==> src/rtl/wb_pkg.sv <==
// Shared widths and the entry record for the register-file write-back buffer.
package wb_pkg;
    localparam int DATA_W = 16;
    localparam int REG_W  = 4;

    typedef struct packed {
        logic              valid;
        logic [REG_W-1:0]  reg_idx;
        logic [DATA_W-1:0] data;
    } wb_entry_t;
endpackage

==> src/rtl/wb_match.sv <==
// CAM lookup over the buffer entries; the youngest valid match (closest to tail) wins.
module wb_match
    import wb_pkg::*;
#(
    parameter int DEPTH = 4,
    parameter int PTR_W = $clog2(DEPTH)
) (
    input  wb_entry_t [DEPTH-1:0] entries,
    input  logic [PTR_W-1:0]      tail,
    input  logic [REG_W-1:0]      src_reg,
    output logic                  hit,
    output logic [DATA_W-1:0]     data
);

    logic [PTR_W-1:0] idx;

    // Walk from oldest slot to youngest so later (younger) matches overwrite earlier ones.
    always_comb begin
        hit  = 1'b0;
        data = '0;
        idx  = '0;
        for (int age = DEPTH; age >= 1; age--) begin
            idx = tail - PTR_W'(age);
            if (entries[idx].valid && (entries[idx].reg_idx == src_reg) && (src_reg != '0)) begin
                hit  = 1'b1;
                data = entries[idx].data;
            end
        end
    end

endmodule

==> src/rtl/wb_write_buffer.sv <==
// In-order write-back queue in front of the register-file write port with read bypass.
// Optional macro WB_COALESCE_EN merges a push into the youngest entry when registers match.
module wb_write_buffer
    import wb_pkg::*;
#(
    parameter int DEPTH = 4
) (
    input  logic                    clk,
    input  logic                    rst,
    input  logic                    in_valid,
    output logic                    in_ready,
    input  logic [REG_W-1:0]        in_reg,
    input  logic [DATA_W-1:0]       in_data,
    input  logic                    rf_stall,
    output logic                    rf_we,
    output logic [REG_W-1:0]        rf_wreg,
    output logic [DATA_W-1:0]       rf_wdata,
    input  logic [REG_W-1:0]        src_reg1,
    input  logic [REG_W-1:0]        src_reg2,
    output logic                    hit1,
    output logic                    hit2,
    output logic [DATA_W-1:0]       byp_data1,
    output logic [DATA_W-1:0]       byp_data2,
    output logic [$clog2(DEPTH):0]  count,
    output logic                    full,
    output logic                    empty
);

    localparam int PTR_W = $clog2(DEPTH);
    localparam int CNT_W = PTR_W + 1;
    localparam logic [CNT_W-1:0] DEPTH_CNT = CNT_W'(DEPTH);

    wb_entry_t [DEPTH-1:0] entries_q, entries_d;
    logic [PTR_W-1:0]      head_q, head_d;
    logic [PTR_W-1:0]      tail_q, tail_d;
    logic [CNT_W-1:0]      count_q, count_d;

    logic pop;
    logic push_fire;
    logic alloc;
    logic coalesce;

`ifdef WB_COALESCE_EN
    logic [PTR_W-1:0] youngest;
    logic             tail_match;
    logic             pop_youngest;
`endif

    always_comb begin
        full     = (count_q == DEPTH_CNT);
        empty    = (count_q == '0);
        pop      = ~empty & ~rf_stall;
        rf_we    = pop;
        rf_wreg  = empty ? '0 : entries_q[head_q].reg_idx;
        rf_wdata = empty ? '0 : entries_q[head_q].data;
`ifdef WB_COALESCE_EN
        // A merge into the head is unsafe on the edge that head is written out.
        youngest     = tail_q - PTR_W'(1);
        tail_match   = ~empty & (entries_q[youngest].reg_idx == in_reg) & (in_reg != '0);
        pop_youngest = pop & (count_q == CNT_W'(1));
        in_ready     = ~full | (in_valid & tail_match & ~pop_youngest);
        push_fire    = in_valid & in_ready;
        coalesce     = push_fire & tail_match & ~pop_youngest;
`else
        in_ready     = ~full;
        push_fire    = in_valid & in_ready;
        coalesce     = 1'b0;
`endif
        alloc    = push_fire & (in_reg != '0) & ~coalesce;
    end

    always_comb begin
        entries_d = entries_q;
        head_d    = head_q;
        tail_d    = tail_q;
        count_d   = count_q;
        if (pop) begin
            entries_d[head_q].valid = 1'b0;
            head_d                  = head_q + PTR_W'(1);
        end
        if (alloc) begin
            entries_d[tail_q].valid   = 1'b1;
            entries_d[tail_q].reg_idx = in_reg;
            entries_d[tail_q].data    = in_data;
            tail_d                    = tail_q + PTR_W'(1);
        end
`ifdef WB_COALESCE_EN
        if (coalesce) begin
            entries_d[youngest].data = in_data;
        end
`endif
        case ({alloc, pop})
            2'b10:   count_d = count_q + CNT_W'(1);
            2'b01:   count_d = count_q - CNT_W'(1);
            default: count_d = count_q;
        endcase
    end

    always_ff @(posedge clk or negedge rst) begin
        if (!rst) begin
            entries_q <= '0;
            head_q    <= '0;
            tail_q    <= '0;
            count_q   <= '0;
        end else begin
            entries_q <= entries_d;
            head_q    <= head_d;
            tail_q    <= tail_d;
            count_q   <= count_d;
        end
    end

    assign count = count_q;

    wb_match #(.DEPTH(DEPTH), .PTR_W(PTR_W)) u_match1 (
        .entries (entries_q),
        .tail    (tail_q),
        .src_reg (src_reg1),
        .hit     (hit1),
        .data    (byp_data1)
    );

    wb_match #(.DEPTH(DEPTH), .PTR_W(PTR_W)) u_match2 (
        .entries (entries_q),
        .tail    (tail_q),
        .src_reg (src_reg2),
        .hit     (hit2),
        .data    (byp_data2)
    );

endmodule

==> config.mk <==
export PLATFORM = ihp-sg13g2
export DESIGN_NAME = wb_write_buffer
export DESIGN_NICKNAME = d
export VERILOG_FILES = /design/src/rtl/wb_pkg.sv /design/src/rtl/wb_match.sv /design/src/rtl/wb_write_buffer.sv
export SDC_FILE = /design/constraint.sdc
export NUM_CORES = 1
export LEC_CHECK = 0
export BUFFER_PORTS_ARGS = -buffer_cell sg13g2_buf_4
export CORE_ASPECT_RATIO = 1.25
export CORE_MARGIN = 22
export CORE_UTILIZATION = 40
export DETAILED_ROUTE_END_ITERATION = 6
export SYNTH_ARGS = -nofsm -noshare
export SYNTH_HDL_FRONTEND = slang
export SYNTH_SLANG_ARGS = --single-unit
export TNS_END_PERCENT = 30
==> constraint.sdc <==
create_clock -name clk -period 3.05 [get_ports clk]
set_clock_uncertainty 0.05 [all_clocks]
set_input_delay 0.1525 -clock clk [delete_from_list [all_inputs] [get_ports clk]]
set_output_delay 0.1525 -clock clk [all_outputs]
set_load 0.02 [all_outputs]
After elaboration in Yosys (flattened, before gate mapping)

Cells that the tools add are included.

Register bits: 91
Input bits: 32
Output and inout port bits: 61
Logic and storage cells: 112

Add/subtract/negate cells: 7
$lt $le $gt $ge: 7
Eq/ne operators: 11
Mux-type cells: 43
Bitwise logic cells: 6
Reduce and logical (&&, ||, !) cells: 23

Operators with widths:

| cell                | number |
|---|---|
| $bwmux 84           | 4 |
| $bmux 21 s2         | 5 |
| $demux 21 s2        | 4 |
| $mux 84             | 2 |
| $mux 16             | 10 |
| $mux 21             | 6 |
| $mux 20             | 2 |
| $eq 4x4->1          | 8 |
| $logic_and 1x1->1   | 18 |
| $lt 2x3->1 const B  | 5 |
| $reduce_bool 4->1   | 3 |
| $mux 1              | 8 |
| $pmux 3 s2          | 1 |
| $add 2x1->2 const B | 2 |
| $ge 2x1->1 const B  | 2 |
| $mux 4              | 1 |
| $sub 2x2->2 const B | 2 |
| $add 3x1->3 const B | 1 |
| $and 1x1->1         | 3 |
| $eq 3x3->1 const B  | 1 |
| $logic_not 3->1     | 1 |
| $not 1->1           | 3 |
| $sub 3x1->3 const B | 1 |
| $eq 2x1->1 const B  | 1 |
| 3 further kinds     | 3 |

Logic depth before layout (Yosys ltp)

Gate-level depths: netlist (run 1).

Depth in word-level cells: 10
Gate-level depth with buffers: 11
Gate-level depth less buffers: 6

Hierarchy

Synthesis (run 1) repeated with hierarchy kept, for this count alone.

Cells, all modules: 1,059
Area total of the unflattened synthesis: 17,617.6 µm²

Modules (own cells, without submodules):

| module          | times used | cells an instance | area each (µm²) | sequential area each (µm²) |
|---|---|---|---|---|
| wb_match        | 2          | 387               | 5,029.4         | 0.0 |
| wb_write_buffer | 1          | 285               | 7,558.8         | 4,458.0 |

Worst setup path before layout (run 1)

No wires, ideal clock.

Path kind: register -> output
Start point: reg tail_q[1]
End point: out byp_data2[12]
Arrival: 1.491 ns
Slack: 1.357 ns
Stages on the path, launching flop included: 10
Path buffers: 3
Cell sequence: dfrbpq_1 > buf_16 > buf_16 > mux2_2 > mux2_2 > xor2_1 > nor4_2 > buf_8 > a21o_2 > o21ai_1

Word-level cells in the longest chain between the ends: 9

RTL lines:

| element                                                            | RTL line                                       | text |
|---|---|---|
| start, declared                                                    | wb_write_buffer.sv:35                          | `logic [PTR_W-1:0] tail_q, tail_d;` |
| start signal, assigned                                             | wb_write_buffer.sv:108                         | `tail_q <= tail_d;` |
| $sub 2x2->2 / $bmux 21 s2 (equally long branches)                  | wb_match.sv:23, wb_match.sv:24, wb_match.sv:26 |  |
| $bmux 21 s2 / $mux 21 (equally long branches)                      | wb_match.sv:24, wb_match.sv:26                 |  |
| $mux 21 (implied by the code) / $eq 4x4->1 (equally long branches) | wb_match.sv:24                                 | `if (entries[idx].valid && (entries[idx].reg_idx == src_reg) && (src_reg != '0)) begin` |
| $eq 4x4->1 / $logic_and 1x1->1 (equally long branches)             | wb_match.sv:24                                 |  |
| $logic_and 1x1->1                                                  | wb_match.sv:24                                 |  |
| $logic_and 1x1->1 / $mux 16 (equally long branches)                | wb_match.sv:24                                 |  |
| $mux 16 (2 in a row)                                               | wb_match.sv:24                                 |  |
| $mux 16 (*)                                                        | wb_match.sv:24                                 |  |
| end, declared                                                      | wb_write_buffer.sv:23                          | `output logic [DATA_W-1:0] byp_data2,` |

Every way passes the cells marked *; elsewhere a longest branch is shown, timed or not. The select of a mux whose other input is x is not followed.

Final worst setup path (run 1)

Start point: reg tail_q[1]
End point: out byp_data2[5]

The elaborated chain is that of the path after synthesis.

==> results.toml, run 1 <==
[status]
outcome = "finished, final reports clean"

[clock_tree]
cts_setup_buffers = 0
path_clk_slew_ns = 0.03
cts_num_sinks = 91
cts_tree = "built"
cts_resized = 0
cts-hold-fix-buffers = 0
clk_latency_ns = 0.28
clockRootBuffer = "buf_8"
cts_buffer_depth = 3
cts_buffers = 25
cts_htree_levels = 4

[global_routing]
grt-ovfl-total = 0
grt_max_degree = 9
antenna_found_initial = 0
first_global_vias = 7513
grt_pass1_wl_um = 53290
grt_usage = 0.07808

[detailed_routing]
drt.antenna.violating_nets = 0
drc = 0
vias = 7408
drtIter0Drc = 472
highest_layer = "Metal5"
metal4WireLength_um = 1109
dr.pass1.iters = 6
wirelength_um = 34690
wl_per_cell_um = 32.88
wirelength_metal2_um = 17970
vias_per_cell = 7.022
route.metal3.wl_um = 15580

[critical_path]
cp_top_family = "buffers and inverters"
crit_top_cell = "buf_1"
r2r_start = "tail_q[1]$_DFFE_PN0P_"
required_ns = 2.85
worst-setup-path-type = "register to output port"
r2r_end = "entries_q[2]$_DFFE_PN0P_"
r2r_cells = 7
cp_slowest_cell = "dfrbpq_1"
path_cells = "buf_1 > buf_2 > buf_1 > buf_1 > buf_1 > mux2_1 > o21ai_1 > a21oi_1 > a221oi_1 > o21ai_1 > buf_4"
crit_arrival_ns = 2.47
end_kind = "output port"
slowest_delay_ns = 0.29
startpoint_type = "register"
ff2ff_setup_slack_ns = 1.03
crit_buf_inv = 6
path_max_fanout = 8

[logic_synthesis]
yosysTopAreaCell = "dfrbpq_1"
ys_seq_area_frac = 0.2836
post-synth-top-count-cell = "mux2_1"
synth-main-ff-cell = "dfrbpq_1"
syn_area_um2 = 15720
netlist_instances = 933
yosysUniqueCellTypes = 36
avgSynthCellArea_um2 = 16.85
synth_warnings = 1
synth_seq_cells = 91
synth_top_area_frac = 0.2836
synthTopCellsByArea = "dfrbpq_1, mux4_1, mux2_1"
mappedNetlistNets = 965
yosys-top-cells-count = "mux2_1, nand2_1, dfrbpq_1"

[sta]
period_share = 0.8756
finalSetupViolCount = 0
setup_tns_ns = 0
relSlewSlack = 0.7919
max_freq_mhz = 374.5
slew_viol_final = 0
rsz0062_at_grt = "false"
hold_viol = 0
fanout_violations = 0
worst_pin_slew_ns = 0.5218
period_minus_slack_ns = 2.671

[die]
die_w_um = 221.3
die_area_um2 = 58800
start_util = 0.4049
core.rowCount = 58
ios = 93
coreArea_um2 = 38830
n_tap_cell = 0
fp.dieH_um = 265.7

[min_path]
min-delay-start = "in_data[14]"
hold-path-endpoint = "entries_q[14]$_DFFE_PN0P_"
timing.hold.worst_path_depth = 2
hold_class = "input port to register"

[layout]
nets = 1084
final_layout_size_suffix_gt1_frac = 0.1498
areaGrowthSynthToFinish_pct = 11.46
diodes = 0

[placed_design]
portBuffers = 92
dp_hpwl_um = 28540
gp_congestion = 0.5294

[flow_run]
cap_violations = 0
## per-layer routing
metal   GRT usage  vias to the layer above
Metal2     0.1964                     3406
Metal4  0.0006843                        4
Metal5          0                        -
Metal1          -                     3800
Metal3     0.1234                      198
## sequential cells by signal, summed over array words and instances (netlist names)
signal	flops
entries_q	84
count	3
head_q	2
tail_q	2
## kinds of logic (layout without fill, tap and decap cells)
kind of cell,after synthesis,count (layout),synth area share
multiplexers,180,180,0.2883
AND/OR/NAND/NOR,264,264,0.1452
AO/OA/AOI/OAI,207,207,0.1538
XOR/XNOR,40,40,0.03693
flip-flops,91,91,0.2836
buffers and inverters,151,273,0.09221
## per-stage QoR
| stage | instances | utilization | cell area, µm² | hold WS (ns) | setup slack (ns) |
|---|---|---|---|---|---|
| global placement | 1021 | 0.4292 | 16670 | 0.2885 | 0.7302 |
| CTS | 1051 | 0.4496 | 17460 | 0.001078 | 0.3633 |
| detailed placement | 1021 | 0.4292 | 16670 | 0.2874 | 0.6808 |
| floorplan | 933 | - | 15720 | 0.1995 | 1.357 |
| global route | 1055 | 0.4513 | 17520 | 0.001166 | 0.1430 |
| finish | 1055 | 0.4513 | 17520 | 0.02122 | 0.3795 |
## cell usage in the layout (no fill, tap or decap), types with 26 or more instances in the layout
cell type / synthesis / final
a21o_2: 26 / 26
a21oi_1: 33 / 33
a221oi_1: 66 / 66
buf_1: 77 / 134
buf_4: 6 / 92
dfrbpq_1: 91 / 91
mux2_1: 112 / 112
mux4_1: 63 / 63
nand2_1: 109 / 109
nand2b_1: 37 / 37
nand3_1: 46 / 46
o21ai_1: 71 / 71
xnor2_1: 32 / 32
## final cells by class
type                    instances  area (µm²)
clock buffers                  25       763.9
repair buffers                234        2410
multi-input cells             691        9814
inverters                       9       50.80
clock inverters                 5       27.22
fillers                      2304       21310
flip-flops and latches         91        4458
## worst max path at each step
stage / end / from / slack [ns] / cells past startpoint
after floorplan: byp_data2[12] / tail_q[1]$_DFFE_PN0P_ / 1.36 / 9
after global placement: byp_data2[9] / tail_q[1]$_DFFE_PN0P_ / 0.73 / 11
after detailed placement: byp_data2[11] / tail_q[1]$_DFFE_PN0P_ / 0.68 / 11
after CTS: byp_data2[11] / tail_q[1]$_DFFE_PN0P_ / 0.36 / 11
after global routing: byp_data2[5] / tail_q[1]$_DFFE_PN0P_ / 0.14 / 11
final: byp_data2[5] / tail_q[1]$_DFFE_PN0P_ / 0.38 / 11
Power of run 1 is left out: the tool's default activity adds up to more than one toggle a clock period on the data nets, which glitch-free logic cannot reach.
==> run 2, diff against run 1 <==
==> constraint.sdc (replaced) <==
create_clock -name clk -period 2.3 [get_ports clk]
set_clock_uncertainty 0.05 [all_clocks]
set_input_delay 0.115 -clock clk [delete_from_list [all_inputs] [get_ports clk]]
set_output_delay 0.115 -clock clk [all_outputs]
set_load 0.02 [all_outputs]
==> results.toml, run 2 (synthesis results as in run 1) <==
[critical_path]
worst-setup-path-type = "register to output port"
crit_arrival_ns = 2.03
required_ns = 2.13
end_kind = "output port"
path_max_fanout = 8
startpoint_type = "register"

[sta]
finalSetupViolCount = 0
rsz0062_at_grt = "true"
worst_pin_slew_ns = 0.3736
hold_viol = 0
slew_viol_final = 0
period_share = 0.9542
fanout_violations = 0
period_minus_slack_ns = 2.195
fin_ws_ns = 0.1053
max_freq_mhz = 455.7
relSlewSlack = 0.8510
setup_tns_ns = 0

[clock_tree]
path_clk_slew_ns = 0.03
cts_htree_levels = 4
cts_buffer_depth = 3
cts_buffers = 25
clk_latency_ns = 0.28
cts_tree = "built"
clockRootBuffer = "buf_8"
cts_num_sinks = 91

[die]
coreArea_um2 = 38830
ios = 93
core.rowCount = 58
fp.dieH_um = 265.7
die_area_um2 = 58800
start_util = 0.4049
die_w_um = 221.3
n_tap_cell = 0

[placed_design]
gp_congestion = 0.5409
portBuffers = 92
dp_hpwl_um = 29300
place_ws_ns = 0.1378
place_inst = 1044

[global_routing]
grt_max_degree = 9
grt_usage = 0.07978
antenna_found_initial = 0
grt_pass1_wl_um = 54120
grt-ovfl-total = 0
first_global_vias = 7796

[detailed_routing]
vias_per_cell = 6.870
dr.pass1.iters = 4
vias = 7660
wl_per_cell_um = 31.96
wirelength_um = 35630
drc = 0
drtIter0Drc = 412
drt.antenna.violating_nets = 0

[layout]
nets = 1144
nFillCells = 2262
final_cell_mix = "mux2_1, nand2_1, buf_4, buf_1, dfrbpq_1"
top_register = "entries_q"
final_layout_size_suffix_gt1_frac = 0.2126
multiInputGateArea_um2 = 9818
largest_reg_flops = 84
fin_cells = 1115
final_common_cell = "mux2_1"
regArea_um2 = 4462
diodes = 0
areaGrowthSynthToFinish_pct = 17.84

[flow_run]
cap_violations = 0

[status]
outcome = "finished, final reports clean"

[min_path]
hold_class = "input port to register"
==> run 2: worst paths after layout <==
check	cells past startpoint	to	from	slack [ns]
hold reg to reg	1	count[1]$_DFFE_PN0P_	count[1]$_DFFE_PN0P_	0.29
min in group asynchronous	2	entries_q[6]$_DFFE_PN0P_	rst	0.16
hold / removal	3	count[0]$_DFFE_PN0P_	rf_stall	0.04
max in group asynchronous	3	entries_q[61]$_DFFE_PN0P_	rst	1.66
setup reg to reg	7	entries_q[12]$_DFFE_PN0P_	count[0]$_DFFE_PN0P_	0.57
setup / recovery	11	byp_data2[15]	tail_q[1]$_DFFE_PN0P_	0.11
==> run 2: per-stage QoR <==
| step | utilization | cell area, µm² | hold WS (ns) |
|---|---|---|---|
| after floorplan | - | 15720 | 0.1620 |
| after global placement | 0.4362 | 16940 | 0.2709 |
| after detailed placement | 0.4364 | 16950 | 0.2723 |
| after CTS | 0.4685 | 18190 | 0.03102 |
| after global routing | 0.4771 | 18530 | 0.02738 |
| final | 0.4771 | 18530 | 0.04248 |
==> run 2: timing repair <==
action                                  4_1_cts  5_1_grt
resized for setup                            17       42
pin swaps                                     6       21
endpoints found under the hold margin        80        0
setup buffers                                 8       13
hold buffers                                 20        0
endpoints found under the setup margin       32       33
==> run 2: cell type report <==
| type | instances | area share |
|---|---|---|
| flip-flops and latches | 91 | 0.2408 |
| repair buffers | 294 | 0.1838 |
| multi-input cells | 691 | 0.5299 |
| inverters | 9 | 0.002742 |
| clock buffers | 25 | 0.04123 |
| clock inverters | 5 | 0.001469 |
==> run 2: worst max-delay path, stage by stage (launching register included) <==
cell and delay [ns]:
dfrbpq_2 0.21, buf_2 0.11, buf_8 0.09, buf_8 0.07, mux2_1 0.15, mux2_2 0.16
or3_2 0.27, buf_1 0.10, a221oi_1 0.13, a221oi_1 0.10, o21ai_1 0.20, buf_4 0.17
==> run 2: layer usage <==
layer,wire length [µm],global-route usage
Metal2,18570,0.2015
Metal3,15530,0.1243
Metal4,1524,0.002281
Metal5,0,0
Power of run 2 is left out for the same reason.
